$ cat src/rtl/bidsn_auction_if.sv
// Bus bundle for the bidsn_auction engine: controller ops, bidder strobes,
// and round results. The master modport drives stimulus and the slave
// modport is the engine side.
interface bidsn_auction_if #(
  parameter int NUM_BIDDERS = 4,
  parameter int VAL_W       = 16
);
  localparam int SEL_W = $clog2(NUM_BIDDERS);

  logic [2:0]                   C_op;
  logic [VAL_W-1:0]             C_data;
  logic [SEL_W-1:0]             C_sel;
  logic                         C_start;
  logic [NUM_BIDDERS-1:0]       bid_valid;
  logic [NUM_BIDDERS*VAL_W-1:0] bid_val;
  logic [NUM_BIDDERS-1:0]       bid_ack;
  logic [NUM_BIDDERS-1:0]       bid_rej;
  logic                         ready;
  logic [2:0]                   err;
  logic                         round_over;
  logic [VAL_W-1:0]             max_bid;
  logic [NUM_BIDDERS-1:0]       win;
  logic [NUM_BIDDERS*8-1:0]     win_count;

  modport master (
    output C_op, C_data, C_sel, C_start, bid_valid, bid_val,
    input  bid_ack, bid_rej, ready, err, round_over, max_bid, win, win_count
  );

  modport slave (
    input  C_op, C_data, C_sel, C_start, bid_valid, bid_val,
    output bid_ack, bid_rej, ready, err, round_over, max_bid, win, win_count
  );
endinterface

$ cat src/rtl/bidsn_auction.sv
// bidsn_auction: parametrised sealed-round auction engine.
// A controller configures balances, bid cost, enable mask and round timeout
// while unlocked, locks the engine with a key, then runs timed rounds that
// resolve to one winner (highest bid, ties to the lowest index).
// Optional macro BIDS_STATS_EN adds saturating 8-bit per-bidder win counters
// on win_count; without it win_count is tied to zero.

// Per-bidder slice: holds the balance, qualifies the bid, optional win stats.
module bidsn_auction_lane #(
  parameter int VAL_W = 16
) (
  input  logic             clk,
  input  logic             reset_n,
  input  logic             i_active,
  input  logic             i_bid_valid,
  input  logic             i_mask,
  input  logic [VAL_W-1:0] i_bid_val,
  input  logic [VAL_W-1:0] i_cur_max,
  input  logic [VAL_W-1:0] i_cost,
  input  logic             i_load,
  input  logic [VAL_W-1:0] i_load_val,
  input  logic             i_win,
  input  logic [VAL_W-1:0] i_win_amt,
  output logic             o_qual,
  output logic [7:0]       o_win_cnt
);
  logic [VAL_W-1:0] r_bal;
  logic [VAL_W:0]   w_need;

  // Funding check is one bit wider so bid+cost can never wrap.
  assign w_need = {1'b0, i_bid_val} + {1'b0, i_cost};
  assign o_qual = i_active & i_bid_valid & i_mask & (i_bid_val > i_cur_max) &
                  ({1'b0, r_bal} >= w_need);

  // Balance: loaded while unlocked, charged cost per qualifying bid, charged
  // the winning bid at round end. These never coincide (different states).
  always_ff @(posedge clk or negedge reset_n) begin
    if (!reset_n)    r_bal <= '0;
    else if (i_load) r_bal <= i_load_val;
    else if (o_qual) r_bal <= r_bal - i_cost;
    else if (i_win)  r_bal <= r_bal - i_win_amt;
  end

`ifdef BIDS_STATS_EN
  logic [7:0] r_win_cnt;

  // Saturating win counter, cleared only by reset.
  always_ff @(posedge clk or negedge reset_n) begin
    if (!reset_n)                         r_win_cnt <= '0;
    else if (i_win && r_win_cnt != 8'hFF) r_win_cnt <= r_win_cnt + 8'd1;
  end

  assign o_win_cnt = r_win_cnt;
`else
  assign o_win_cnt = '0;
`endif
endmodule

module bidsn_auction #(
  parameter int          NUM_BIDDERS     = 4,
  parameter int          VAL_W           = 16,
  parameter int          TIMER_W         = 8,
  parameter int unsigned DEFAULT_TIMEOUT = 16
) (
  input  logic            clk,
  input  logic            reset_n,
  bidsn_auction_if.slave  bus
);
  localparam int SEL_W = $clog2(NUM_BIDDERS);
  // A zero timeout would never expire; it behaves as one cycle instead.
  localparam logic [TIMER_W-1:0] DEF_TMO =
    (DEFAULT_TIMEOUT == 0) ? TIMER_W'(1) : TIMER_W'(DEFAULT_TIMEOUT);

  localparam logic [2:0] OP_NOP   = 3'd0;
  localparam logic [2:0] OP_UNLK  = 3'd1;
  localparam logic [2:0] OP_LOCK  = 3'd2;
  localparam logic [2:0] OP_BAL   = 3'd3;
  localparam logic [2:0] OP_TMR   = 3'd4;
  localparam logic [2:0] OP_COST  = 3'd5;
  localparam logic [2:0] OP_MASK  = 3'd6;

  localparam logic [2:0] E_NONE   = 3'd0;
  localparam logic [2:0] E_KEY    = 3'd1;
  localparam logic [2:0] E_LOCKED = 3'd2;
  localparam logic [2:0] E_NLOCK  = 3'd3;
  localparam logic [2:0] E_OP     = 3'd4;

  typedef enum logic [1:0] {S_UNLOCKED, S_LOCKED, S_ACTIVE, S_END} state_t;

  state_t                             r_state;
  logic [VAL_W-1:0]                   r_key;
  logic [VAL_W-1:0]                   r_cost;
  logic [NUM_BIDDERS-1:0]             r_mask;
  logic [TIMER_W-1:0]                 r_timeout;
  logic [TIMER_W-1:0]                 r_timer;
  logic                               r_start_d;
  logic [VAL_W-1:0]                   r_cur_max;
  logic [NUM_BIDDERS-1:0]             r_lead;
  logic [2:0]                         r_err;
  logic                               r_ready;
  logic                               r_round_over;
  logic [VAL_W-1:0]                   r_max_bid;
  logic [NUM_BIDDERS-1:0]             r_win;
  logic [NUM_BIDDERS-1:0]             r_ack;
  logic [NUM_BIDDERS-1:0]             r_rej;

  logic [NUM_BIDDERS-1:0][VAL_W-1:0]  w_val;
  logic [NUM_BIDDERS-1:0][7:0]        w_wcnt;
  logic [NUM_BIDDERS-1:0]             w_qual;
  logic [NUM_BIDDERS-1:0]             w_load;
  logic [NUM_BIDDERS-1:0]             w_lead_oh;
  logic [VAL_W-1:0]                   w_best;
  logic                               w_new;
  logic                               w_rise;
  logic                               w_active;
  logic                               w_sel_ok;
  logic [TIMER_W-1:0]                 w_tmr_in;

  assign w_val    = bus.bid_val;
  assign w_rise   = bus.C_start & ~r_start_d;
  assign w_active = (r_state == S_ACTIVE);
  assign w_sel_ok = (int'(bus.C_sel) < NUM_BIDDERS);
  assign w_tmr_in = (bus.C_data[TIMER_W-1:0] == '0) ? TIMER_W'(1)
                                                     : bus.C_data[TIMER_W-1:0];

  genvar gi;
  generate
    for (gi = 0; gi < NUM_BIDDERS; gi++) begin : g_lane
      assign w_load[gi] = (r_state == S_UNLOCKED) && (bus.C_op == OP_BAL) &&
                          (int'(bus.C_sel) == gi);
      bidsn_auction_lane #(.VAL_W(VAL_W)) u_lane (
        .clk         (clk),
        .reset_n     (reset_n),
        .i_active    (w_active),
        .i_bid_valid (bus.bid_valid[gi]),
        .i_mask      (r_mask[gi]),
        .i_bid_val   (w_val[gi]),
        .i_cur_max   (r_cur_max),
        .i_cost      (r_cost),
        .i_load      (w_load[gi]),
        .i_load_val  (bus.C_data),
        .i_win       ((r_state == S_END) && r_lead[gi]),
        .i_win_amt   (r_cur_max),
        .o_qual      (w_qual[gi]),
        .o_win_cnt   (w_wcnt[gi])
      );
    end
  endgenerate

  // Pick this cycle's leader among qualifying bids; strict compare keeps the
  // lowest index on ties.
  always_comb begin
    w_best    = r_cur_max;
    w_lead_oh = '0;
    w_new     = 1'b0;
    for (int i = 0; i < NUM_BIDDERS; i++) begin
      if (w_qual[i] && (w_val[i] > w_best)) begin
        w_best    = w_val[i];
        w_lead_oh = '0;
        w_lead_oh[i] = 1'b1;
        w_new     = 1'b1;
      end
    end
  end

  // Control FSM with all externally visible outputs registered.
  always_ff @(posedge clk or negedge reset_n) begin
    if (!reset_n) begin
      r_state      <= S_UNLOCKED;
      r_key        <= '0;
      r_cost       <= VAL_W'(1);
      r_mask       <= '1;
      r_timeout    <= DEF_TMO;
      r_timer      <= '0;
      r_start_d    <= 1'b0;
      r_cur_max    <= '0;
      r_lead       <= '0;
      r_err        <= E_NONE;
      r_ready      <= 1'b1;
      r_round_over <= 1'b0;
      r_max_bid    <= '0;
      r_win        <= '0;
      r_ack        <= '0;
      r_rej        <= '0;
    end else begin
      r_start_d    <= bus.C_start;
      r_round_over <= 1'b0;
      r_ack        <= '0;
      r_rej        <= '0;
      case (r_state)
        S_UNLOCKED: begin
          case (bus.C_op)
            OP_NOP:  ;
            OP_UNLK: r_err <= E_NLOCK;
            OP_LOCK: begin
              r_key   <= bus.C_data;
              r_state <= S_LOCKED;
              r_err   <= E_NONE;
            end
            OP_BAL:  r_err <= w_sel_ok ? E_NONE : E_OP;
            OP_TMR:  begin r_timeout <= w_tmr_in;                    r_err <= E_NONE; end
            OP_COST: begin r_cost    <= bus.C_data;                  r_err <= E_NONE; end
            OP_MASK: begin r_mask    <= bus.C_data[NUM_BIDDERS-1:0]; r_err <= E_NONE; end
            default: r_err <= E_OP;
          endcase
          // A start request while unlocked is refused and reported.
          if (w_rise) r_err <= E_NLOCK;
        end
        S_LOCKED: begin
          if (w_rise) begin
            r_state   <= S_ACTIVE;
            r_ready   <= 1'b0;
            r_max_bid <= '0;
            r_win     <= '0;
            r_cur_max <= '0;
            r_lead    <= '0;
            r_timer   <= r_timeout;
          end else begin
            case (bus.C_op)
              OP_NOP:  ;
              OP_UNLK: begin
                if (bus.C_data == r_key) begin
                  r_state <= S_UNLOCKED;
                  r_err   <= E_NONE;
                end else begin
                  r_err   <= E_KEY;
                end
              end
              OP_LOCK, OP_BAL, OP_TMR, OP_COST, OP_MASK: r_err <= E_LOCKED;
              default: r_err <= E_OP;
            endcase
          end
        end
        S_ACTIVE: begin
          r_ack <= w_lead_oh;
          r_rej <= bus.bid_valid & ~w_lead_oh;
          if (w_new) begin
            r_cur_max <= w_best;
            r_lead    <= w_lead_oh;
          end
          // Controller release or timer expiry ends the round exactly once;
          // a new leader this cycle holds the timer off.
          if (!bus.C_start || (!w_new && r_timer <= TIMER_W'(1))) begin
            r_state      <= S_END;
            r_round_over <= 1'b1;
            r_max_bid    <= w_new ? w_best    : r_cur_max;
            r_win        <= w_new ? w_lead_oh : r_lead;
          end else if (w_new) begin
            r_timer <= r_timeout;
          end else begin
            r_timer <= r_timer - TIMER_W'(1);
          end
        end
        S_END: begin
          r_state <= S_LOCKED;
          r_ready <= 1'b1;
        end
        default: r_state <= S_UNLOCKED;
      endcase
    end
  end

  assign bus.bid_ack    = r_ack;
  assign bus.bid_rej    = r_rej;
  assign bus.ready      = r_ready;
  assign bus.err        = r_err;
  assign bus.round_over = r_round_over;
  assign bus.max_bid    = r_max_bid;
  assign bus.win        = r_win;
  assign bus.win_count  = w_wcnt;
endmodule

$ cat src/flat_wrapper.sv
// flat-port wrapper written by rule: the top's interface ports become plain ports
module bidsn_auction_flat 
#(
  parameter int          NUM_BIDDERS     = 4,
  parameter int          VAL_W           = 16,
  parameter int          TIMER_W         = 8,
  parameter int unsigned DEFAULT_TIMEOUT = 16
)
  (clk, reset_n, bus_C_op, bus_C_data, bus_C_sel, bus_C_start, bus_bid_valid, bus_bid_val, bus_bid_ack, bus_bid_rej, bus_ready, bus_err, bus_round_over, bus_max_bid, bus_win, bus_win_count);
  bidsn_auction_if #(.NUM_BIDDERS(NUM_BIDDERS), .VAL_W(VAL_W)) bus_i ();
  input  logic clk;
  input  logic reset_n;
  input wire logic [$bits(bus_i.C_op)-1:0] bus_C_op;
  input wire logic [$bits(bus_i.C_data)-1:0] bus_C_data;
  input wire logic [$bits(bus_i.C_sel)-1:0] bus_C_sel;
  input wire logic [$bits(bus_i.C_start)-1:0] bus_C_start;
  input wire logic [$bits(bus_i.bid_valid)-1:0] bus_bid_valid;
  input wire logic [$bits(bus_i.bid_val)-1:0] bus_bid_val;
  output wire logic [$bits(bus_i.bid_ack)-1:0] bus_bid_ack;
  output wire logic [$bits(bus_i.bid_rej)-1:0] bus_bid_rej;
  output wire logic [$bits(bus_i.ready)-1:0] bus_ready;
  output wire logic [$bits(bus_i.err)-1:0] bus_err;
  output wire logic [$bits(bus_i.round_over)-1:0] bus_round_over;
  output wire logic [$bits(bus_i.max_bid)-1:0] bus_max_bid;
  output wire logic [$bits(bus_i.win)-1:0] bus_win;
  output wire logic [$bits(bus_i.win_count)-1:0] bus_win_count;
  assign bus_i.C_op = bus_C_op;
  assign bus_i.C_data = bus_C_data;
  assign bus_i.C_sel = bus_C_sel;
  assign bus_i.C_start = bus_C_start;
  assign bus_i.bid_valid = bus_bid_valid;
  assign bus_i.bid_val = bus_bid_val;
  assign bus_bid_ack = bus_i.bid_ack;
  assign bus_bid_rej = bus_i.bid_rej;
  assign bus_ready = bus_i.ready;
  assign bus_err = bus_i.err;
  assign bus_round_over = bus_i.round_over;
  assign bus_max_bid = bus_i.max_bid;
  assign bus_win = bus_i.win;
  assign bus_win_count = bus_i.win_count;
  bidsn_auction #(.NUM_BIDDERS(NUM_BIDDERS), .VAL_W(VAL_W), .TIMER_W(TIMER_W), .DEFAULT_TIMEOUT(DEFAULT_TIMEOUT)) u_core (.clk(clk), .reset_n(reset_n), .bus(bus_i));
endmodule
$ cat config.mk
export PLATFORM = ihp-sg13g2
export DESIGN_NAME = bidsn_auction_flat
export DESIGN_NICKNAME = d
export VERILOG_FILES = /design/src/rtl/bidsn_auction_if.sv /design/src/rtl/bidsn_auction.sv /design/src/flat_wrapper.sv
export SDC_FILE = /design/constraint.sdc
export NUM_CORES = 1
export LEC_CHECK = 0
export BUFFER_PORTS_ARGS = -buffer_cell sg13g2_buf_4
export CORE_MARGIN = 18
export CORE_UTILIZATION = 55
export CTS_CLUSTER_SIZE = 8
export DETAILED_ROUTE_END_ITERATION = 8
export GPL_TIMING_DRIVEN = 1
export PLACE_DENSITY = 0.73
export SLEW_MARGIN = 30
export SYNTH_ARGS = -nofsm -noshare
export SYNTH_HDL_FRONTEND = slang
export SYNTH_HIERARCHICAL = 1
export SYNTH_SLANG_ARGS = --single-unit
$ cat constraint.sdc
create_clock -name clk -period 6.9 [get_ports clk]
set_input_delay 1.035 -clock clk [delete_from_list [all_inputs] [get_ports clk]]
set_output_delay 1.035 -clock clk [all_outputs]
set_load 0.02 [all_outputs]
After elaboration in Yosys (flattened, before gate mapping) --
Index checks and enable logic that the tools add are counted.
Word-level totals: register bits after elaboration 172, output and inout port bits 65, word-level logic and storage cells 183
Operators by class: $add $sub $neg 13, $lt $le $gt $ge 12, equality and inequality tests 22, muxes and demuxes 57, bitwise gates (word level) 20, reductions and logical operators 39
Operators with widths (number):
- $mux 16 | 19
- $sub 16x16->16 | 8
- $gt 16x16->1 | 7
- $add 16x16->17 | 4
- $ge 16x17->1 | 4
- $pmux 16 s2 | 2
- $mux 4 | 8
- $mux 8 | 4
- $pmux 3 s3 | 2
- $and 1x1->1 | 17
- $eq 16x16->1 | 1
- $pmux 4 s2 | 2
- $pmux 8 s2 | 1
- $logic_and 1x1->1 | 14
- $reduce_and 2->1 | 6
- $reduce_bool 3->1 | 4
- $mux 2 | 5
- $eq 3x3->1 const B | 3
- $mux 1 | 9
- $eq 2x2->1 const B | 4
- $le 8x1->1 const B | 1
- $logic_not 8->1 | 1
- $ne 2x2->1 const B | 4
- $pmux 2 s4 | 1
- other kinds (21) | 32

Longest topological paths before layout --
Gate-level depths: netlist of the first run.
depth in word-level cells 21, mapped depth 48

Cells and area by module --
The synthesis of the first run kept the hierarchy.
Modules (own cells, without submodules):
- bidsn_auction_lane (u_core.g_lane[0].u_lane ...) | instances 3, cells each 595, area each 6703.7 µm², seq. area each 783.8 µm²
- bidsn_auction | instances 1, cells each 1135, area each 16085.9 µm², seq. area each 5290.8 µm²
- bidsn_auction_lane (u_core.g_lane[3].u_lane) | instances 1, cells each 577, area each 6375.1 µm², seq. area each 783.8 µm²

Least setup slack after synthesis of the first run --
No wires, ideal clock.
path kind input -> register, from input port bus_bid_val[2], to register u_core.r_max_bid[0] (netlist: u_core/bus.max_bid[0]), arrival time 6.012 ns, data required time 6.778 ns, setup slack 0.765 ns, stages on the path 45, path through buf_4 -> a221oi_1 -> a21oi_2 -> a21o_2 -> a221oi_1 -> buf_4 -> nor2_1 -> nand2_1 -> mux2_1 -> a221oi_1 -> a221oi_1 -> or3_1 -> buf_4 -> a21oi_2 -> inv_2 -> and4_1 -> and2_1 -> buf_4 -> (+9 left out) -> o21ai_1 -> and4_1 -> a221oi_1 -> nand3b_1 -> a221oi_1 -> buf_2 -> nand2b_1 -> buf_4 -> mux2_1 -> xor2_1 -> or4_1 -> o21ai_1 -> a21oi_1 -> buf_4 -> o21ai_1 -> mux2_2 -> buf_8 -> mux2_1
On the way: cells in the longest elaborated chain, start to end 19, elaborated cells on any way between the ends 28
Ends and longest elaborated chain:
- start: declaration | line flat_wrapper.sv:18 | input wire logic [$bits(bus_i.bid_val)-1:0] bus_bid_val;
- $add 16x16->17 / $gt 16x16->1 (equally long branches) | line bidsn_auction.sv:31, bidsn_auction.sv:32
- $ge 16x17->1 / $and 1x1->1 (equally long branches) | line bidsn_auction.sv:33, bidsn_auction.sv:32
- $and 1x1->1 (*) | line bidsn_auction.sv:32 | assign o_qual = i_active & i_bid_valid & i_mask & (i_bid_val > i_cur_max) &
- via u_core.w_qual[0] | line bidsn_auction.sv:109 | logic [NUM_BIDDERS-1:0] w_qual;
- $logic_and 1x1->1 (*) | line bidsn_auction.sv:157 | if (w_qual[i] && (w_val[i] > w_best)) begin
- $mux 16 | line bidsn_auction.sv:157
- $gt 16x16->1 | line bidsn_auction.sv:157
- $logic_and 1x1->1 | line bidsn_auction.sv:157
- (+4 left out)
- $gt 16x16->1 | line bidsn_auction.sv:157
- $logic_and 1x1->1 | line bidsn_auction.sv:157
- $mux 1 | line bidsn_auction.sv:157
- $logic_not 1->1 | line bidsn_auction.sv:243 | if (!bus.C_start || (!w_new && r_timer <= TIMER_W'(1))) begin
- $logic_and 1x1->1 | line bidsn_auction.sv:243
- $logic_or 1x1->1 | line bidsn_auction.sv:243
- $ne 2x1->1 (no source line)
- $reduce_and 3->1 (no source line)
- end signal: assignment | line bidsn_auction.sv:246 | r_max_bid <= w_new ? w_best : r_cur_max;
- end: declaration | line bidsn_auction.sv:102 | logic [VAL_W-1:0] r_max_bid;
Mark *: on every way through the listed nets, which the timed path passes. The rest lies on a longest branch. The select of a mux whose other input is x is not followed. A chain may end at the register's enable or synchronous reset.

Worst setup path after layout of the first run --
from input port bus_bid_val[2], to register u_core.r_max_bid[11] (netlist: u_core/bus.max_bid[11])
Same word-level chain as after synthesis.

==> impl_metrics.env, run 1 <==
export IMPL_period_share_pct=97.4
export IMPL_ys_warn_count=8
export IMPL_worst_slew_pin_slew_ps=548
export IMPL_cts_buffer_depth=3
export IMPL_start_kind="input pin"
export IMPL_cts_hold_buf=0
export IMPL_cp_common_cell="a221oi_1"
export IMPL_crit_arrival_ps=6890
export IMPL_critPathSlowestCell="a221oi_1"
export IMPL_synth_largest_area_cell="dfrbpq_1"
export IMPL_power_leakage_nw=2120
export IMPL_cts_tree="done"
export IMPL_grt_pass1_vias=25302
export IMPL_min_path_type="flop to flop"
export IMPL_rsz0062_at_grt="true"
export IMPL_num_vias=27812
export IMPL_tns_ps=0
export IMPL_coreArea_um2=76700
export IMPL_hold_end="u_core/bus.err[2]$_DFFE_PN0P_"
export IMPL_end_kind="flop"
export IMPL_critPathKind="input pin to flop"
export IMPL_fmax_mhz=149
export IMPL_syn_area_per_cell_um2=12.2
export IMPL_cts_root_buf="buf_16"
export IMPL_gp_congestion=0.581
export IMPL_worstReg2RegEnd="u_core/bus.max_bid[11]$_DFFE_PN0P_"
export IMPL_status="complete, but fails checks"
export IMPL_max_stage_delay_ps=230
export IMPL_synth_top_cell_area_share_pct=19.8
export IMPL_drt_total_wl_um=126000
export IMPL_fanout_violations=1
export IMPL_avgViaCountPerCell=7.37
export IMPL_synth_comb_area_leader="simple AND/OR/NAND/NOR gates"
export IMPL_htreeDepth=5
export IMPL_violations="max-fanout violations"
export IMPL_worst_r2r_startpoint="u_core/r_cost[0]$_DFFE_PN1P_"
export IMPL_dieHeight_um=314
export IMPL_drt_first_pass_iters=5
export IMPL_io_buffers=124
export IMPL_powerDensity_nw_per_um2=145
export IMPL_clock_sinks=172
export IMPL_place_hpwl_um=103000
export IMPL_final_hold_violation_count=0
export IMPL_ios=157
export IMPL_fp_row_count=73
export IMPL_grt_pass1_wl_um=186000
export IMPL_yosysSeqAreaShare_pct=19.8
export IMPL_antenna_found_initial=0
export IMPL_skew_ps=34.7
export IMPL_max_cap_violations=0
export IMPL_final_nets=3856
export IMPL_initialDrtViolationCount=2540
export IMPL_diodes=0
export IMPL_final_max_slew_viol_count=0
export IMPL_yosys_area_share_simple_pct=32.1
export IMPL_setup_violations=0
export IMPL_clk_latency_ps=320
export IMPL_synth_area_um2=42600
export IMPL_ys_ff_latch=172
export IMPL_netlist_instances=3497
export IMPL_overflow=0
export IMPL_synth_most_common_cell="o21ai_1"
export IMPL_grt_max_degree=17
export IMPL_ir_drop_v=0.00578
export IMPL_path_max_fanout=8
export IMPL_synth_ff_type="dfrbpq_1"
export IMPL_muxShareOfSynthArea_pct=7.66
export IMPL_postRouteAntennaNets=0
export IMPL_synth_area_top_cells="dfrbpq_1 (20%), xnor2_1 (7.4%), mux2_1 (7.3%)"
export IMPL_die_x_um=314
export IMPL_reg2reg_depth=43
export IMPL_drc=0
export IMPL_worstHoldStart="u_core/bus.err[2]$_DFFE_PN0P_"
export IMPL_nWellTaps=0
export IMPL_synth_compound_area_share_pct=20.0
export IMPL_max_slew_margin_pct=78.1
export IMPL_track_usage_pct=16.2
export IMPL_ys_types=43
export IMPL_post_route_min_period_ps=6720
export IMPL_layout_drive_gt1_share_pct=7.87
export IMPL_die_area_um2=98700
export IMPL_r2r_setup_slack_ps=570
export IMPL_numCtsBuffers=49
export IMPL_detail_route_wl_per_cell_um=33.5
export IMPL_initial_utilization_pct=55.5
export IMPL_yosys_top_cells_count="o21ai_1 (328), nand2_1 (320), nor2_1 (262)"
export IMPL_min_path_cells=2
export IMPL_cp_required_ps=7070
export IMPL_clk_pin_slew_ps=20
export IMPL_synthXorXnorAreaFrac_pct=10.1
export IMPL_area_growth_pct=9.57
export IMPL_post_route_util_pct=60.8
[worst max-delay path, delay by kind of cell]
| kind | cells | cell delay, ps |
|---|---|---|
| AOI/OAI and AO/OA | 17 | 2430 |
| buffers and inverters | 11 | 1270 |
| muxes | 2 | 290 |
| and+or+nand+nor | 13 | 1890 |
[report_power, final]
group / internal (mW) / switching, mW
clock: 1.03 / 0.424
sequential: 1.77 / 0.259
combinational: 1.30 / 1.97
total: 4.11 / 2.65
[flip-flops by register name (all words and copies together) (netlist names)]
name                        count
u_core/r_cost                  16
u_core/bus.bid_rej              4
u_core/bus.win                  4
u_core/r_cur_max               16
u_core/r_key                   16
u_core/g_lane.u_lane/r_bal     64
u_core/r_state                  2
u_core/r_timeout                8
u_core/r_mask                   4
u_core/r_timer                  8
u_core/bus.max_bid             16
u_core/r_start_d                1
u_core/bus.ready                1
u_core/r_lead                   4
u_core/bus.bid_ack              4
u_core/bus.round_over           1
u_core/bus.err                  3
[routing by layer]
metal | wire length, um | GRT usage, % | vias to the layer above
Metal5 | 1020 | 0.125 | -
Metal4 | 15700 | 2.50 | 88
Metal1 | - | - | 12733
Metal3 | 54600 | 25.5 | 2071
Metal2 | 55100 | 38.2 | 12920
[timing repair]
action,4_1_cts,5_1_grt
gates resized for setup,0,44
setup endpoints to repair,0,57
setup buffers,0,31
[cells by family after synthesis]
logic type	after synthesis
other cells	4
xor+xnor	295
compound gates	818
simple gates	1497
buf+inv	533
mux	178
flops	172
[cell usage in the layout (no fill, tap or decap), drive strengths merged]
cell,n
and2,107
a22oi,75
inv,250
and3,29
a21o,79
o21ai,328
nand2b,113
nand2,321
and4,25
nor3,130
a221oi,104
tielo,32
or4,25
nor2b,100
buf,532
xor2,77
nand4,47
xnor2,218
or2,74
nand3b,27
nor4,97
or3,42
nand3,90
mux4,1
a21oi,232
mux2,177
nor2,270
dfrbpq,172
[area by class of cell]
class	instances	area, um^2
clock buffers	49	2220
clock inverters	12	65.3
fillers	4268	30000
inverters	238	1300
multi-input cells	2788	29900
flip-flops and latches	172	8430
tie cells	32	232
repair buffers	483	4540
[through the flow]
step | setup WS (ps) | instance area, um^2 | total power, mW | hold slack (ps) | cells
6_report | 182 | 46700 | 6.76 | 286 | 3774
5_1_grt | -55.0 | 46700 | 7.13 | 294 | 3774
4_1_cts | 55.2 | 46200 | 6.63 | 282 | 3743
3_5_place_dp | -198 | 43900 | 5.15 | 276 | 3682
3_3_place_gp | 44.8 | 43900 | 5.04 | 273 | 3682
2_1_floorplan | 765 | 42800 | 4.45 | 262 | 3525
[worst max path at each step]
stage               cells past startpoint           start                            endpoint
finish                                 43  bus_bid_val[2]  u_core/bus.max_bid[11]$_DFFE_PN0P_
global route                           45  bus_bid_val[6]  u_core/bus.max_bid[11]$_DFFE_PN0P_
CTS                                    43  bus_bid_val[2]  u_core/bus.max_bid[15]$_DFFE_PN0P_
detailed placement                     42  bus_bid_val[0]  u_core/bus.max_bid[15]$_DFFE_PN0P_
global placement                       44  bus_bid_val[5]  u_core/bus.max_bid[15]$_DFFE_PN0P_
floorplan                              45  bus_bid_val[2]   u_core/bus.max_bid[0]$_DFFE_PN0P_
No activity file was read; power rests on OpenSTA's default activity.
==> inputs of run 2 (changes only) <==
--- a/config.mk
+++ b/config.mk
@@ -7,5 +7,5 @@
 export LEC_CHECK = 0
 export BUFFER_PORTS_ARGS = -buffer_cell sg13g2_buf_4
-export CORE_MARGIN = 18
+export CORE_MARGIN = 20
 export CORE_UTILIZATION = 55
 export CTS_CLUSTER_SIZE = 8
@@ -13,4 +13,5 @@
 export GPL_TIMING_DRIVEN = 1
 export PLACE_DENSITY = 0.73
+export SETUP_SLACK_MARGIN = 0.15
 export SLEW_MARGIN = 30
 export SYNTH_ARGS = -nofsm -noshare
==> constraint.sdc (replaced) <==
create_clock -name clk -period 6.9 [get_ports clk]
set_input_delay 1.035 -clock clk [delete_from_list [all_inputs] [get_ports clk]]
set_output_delay 1.035 -clock clk [all_outputs]
set_load 0.005 [all_outputs]
==> run 2 against run 1 <==
Effect of this change:
- the run still ends with max-fanout violations unresolved
- combinational power hardly changed
- fmax is 2.2% higher
- clock skew shrank 20 ps
==> impl_metrics.env, run 2 (synthesis results as in run 1) <==
export IMPL_r2r_setup_slack_ps=760
export IMPL_drt_total_wl_um=126000
export IMPL_finalPower_mw=6.77
export IMPL_max_slew_margin_pct=77.9
export IMPL_worst_slew_pin_slew_ps=554
export IMPL_htreeDepth=5
export IMPL_coreArea_um2=75600
export IMPL_top_register="u_core/g_lane.u_lane/r_bal"
export IMPL_numCtsBuffers=49
export IMPL_powerDensity_nw_per_um2=145
export IMPL_grt_pass1_vias=25141
export IMPL_num_vias=27433
export IMPL_place_hpwl_um=104000
export IMPL_final_nets=3863
export IMPL_gp_congestion=0.587
export IMPL_power_leakage_nw=2070
export IMPL_cts_buffer_depth=3
export IMPL_drc=0
export IMPL_ir_drop_v=0.00384
export IMPL_timing_hold_ws_ps=292
export IMPL_ios=157
export IMPL_overflow=0
export IMPL_rsz0062_at_grt="false"
export IMPL_clk_latency_ps=300
export IMPL_fmax_mhz=152
export IMPL_status="complete, but fails checks"
export IMPL_most_common_layout_cells="o21ai_1 (328), buf_1 (326), nand2_1 (317)"
export IMPL_final_common_cell="o21ai_1"
export IMPL_violations="max-fanout violations"
export IMPL_antenna_found_initial=0
export IMPL_final_max_slew_viol_count=0
export IMPL_max_cap_violations=0
export IMPL_cts_hold_buf=0
export IMPL_die_x_um=318
export IMPL_postRouteAntennaNets=0
export IMPL_area_growth_pct=9.64
export IMPL_fanout_violations=1
export IMPL_grt_pass1_wl_um=186000
export IMPL_start_kind="input pin"
export IMPL_crit_arrival_ps=6750
export IMPL_skew_ps=15.0
export IMPL_critPathKind="input pin to flop"
export IMPL_fin_area_um2=46700
export IMPL_grt_max_degree=17
export IMPL_path_max_fanout=8
export IMPL_fp_row_count=72
export IMPL_die_area_um2=101000
export IMPL_cts_root_buf="buf_16"
export IMPL_initial_utilization_pct=56.3
export IMPL_drt_first_pass_iters=6
export IMPL_wl_metal3_um=54400
export IMPL_end_kind="flop"
export IMPL_final_hold_violation_count=0
export IMPL_clock_sinks=172
export IMPL_setup_violations=0
export IMPL_tns_ps=0
export IMPL_cp_required_ps=7080
export IMPL_max_stage_delay_ps=230
export IMPL_layout_drive_gt1_share_pct=7.99
export IMPL_post_route_util_pct=61.7
export IMPL_dieHeight_um=318
export IMPL_cp_common_cell="a221oi_1"
export IMPL_clk_pin_slew_ps=20
export IMPL_wl_metal4_um=15700
export IMPL_nWellTaps=0
export IMPL_diodes=0
export IMPL_initialDrtViolationCount=2719
export IMPL_avgViaCountPerCell=7.26
export IMPL_io_buffers=124
export IMPL_detail_route_wl_per_cell_um=33.4
export IMPL_min_path_type="flop to flop"
export IMPL_cts_tree="done"
export IMPL_period_share_pct=95.2
export IMPL_largest_reg_flops=64
export IMPL_post_route_min_period_ps=6570
export IMPL_post_dp_cell_area_um2=43900
export IMPL_wl_metal2_um=55600
export IMPL_track_usage_pct=15.7
export IMPL_critPathSlowestCell="and4_1"
==> run 2: cell count changes in the layout (fill, tap and decap cells not counted), moves of 2 or more <==
cell	before	now
buf_8	3	1
buf_2	24	33
nor4_2	22	25
nor3_2	10	5
nor3_1	120	125
nor4_1	75	72
==> run 2: what timing repair did <==
action / 4_1_cts / 5_1_grt
setup buffers: 5 / 35
pin swaps: 3 / 32
resized for setup: 4 / 51
setup endpoints to repair: 30 / 58
==> run 2: routing by layer <==
layer	up-vias	part of all wire, %	GRT usage [%]
Metal1	12727	-	-
Metal2	12735	44	37.2
Metal3	1903	43	24.2
Metal4	68	12	2.89
Metal5	-	0.51	0.100
==> run 2: cell type report <==
type,instances,area [um^2]
clock buffers,49,2220
clock inverters,12,65.3
fillers,4153,29000
inverters,238,1300
multi-input cells,2788,29900
flip-flops and latches,172,8430
tie cells,32,232
repair buffers,490,4580
==> run 2: power breakdown <==
part / internal (mW) / switching, mW
sequential: 1.77 / 0.257
clock: 1.03 / 0.427
combinational: 1.31 / 1.96
total: 4.12 / 2.65
==> run 2: metrics by stage <==
| step | instances | setup slack (ps) |
|---|---|---|
| final | 3781 | 330 |
| after global routing | 3781 | 49.9 |
| after CTS | 3746 | 162 |
| after detailed placement | 3680 | -323 |
| after global placement | 3680 | -27.7 |
| after floorplan | 3525 | 766 |
==> run 2: critical path, delay by kind of cell <==
kind	cells	cell delay, ps
AO/OA/AOI/OAI	14	2100
buffers and inverters	13	1390
multiplexers	2	280
AND/OR/NAND/NOR	16	1970
==> run 2: path summary, 6_finish.rpt <==
path | depth (start not counted) | start | to
worst min register to register | 2 | u_core/r_cost[0]$_DFFE_PN1P_ | u_core/r_cost[0]$_DFFE_PN1P_
worst min-delay path | 2 | u_core/r_cost[0]$_DFFE_PN1P_ | u_core/r_cost[0]$_DFFE_PN1P_
max in group asynchronous | 5 | reset_n | u_core/g_lane[2].u_lane/r_bal[4]$_DFFE_PN0P_
worst max-delay path | 45 | bus_bid_val[6] | u_core/r_timer[0]$_DFFE_PN0P_
worst max register to register | 45 | u_core/r_cost[6]$_DFFE_PN0P_ | u_core/r_timer[0]$_DFFE_PN0P_
min in group asynchronous | 1 | reset_n | u_core/r_timer[7]$_DFFE_PN0P_
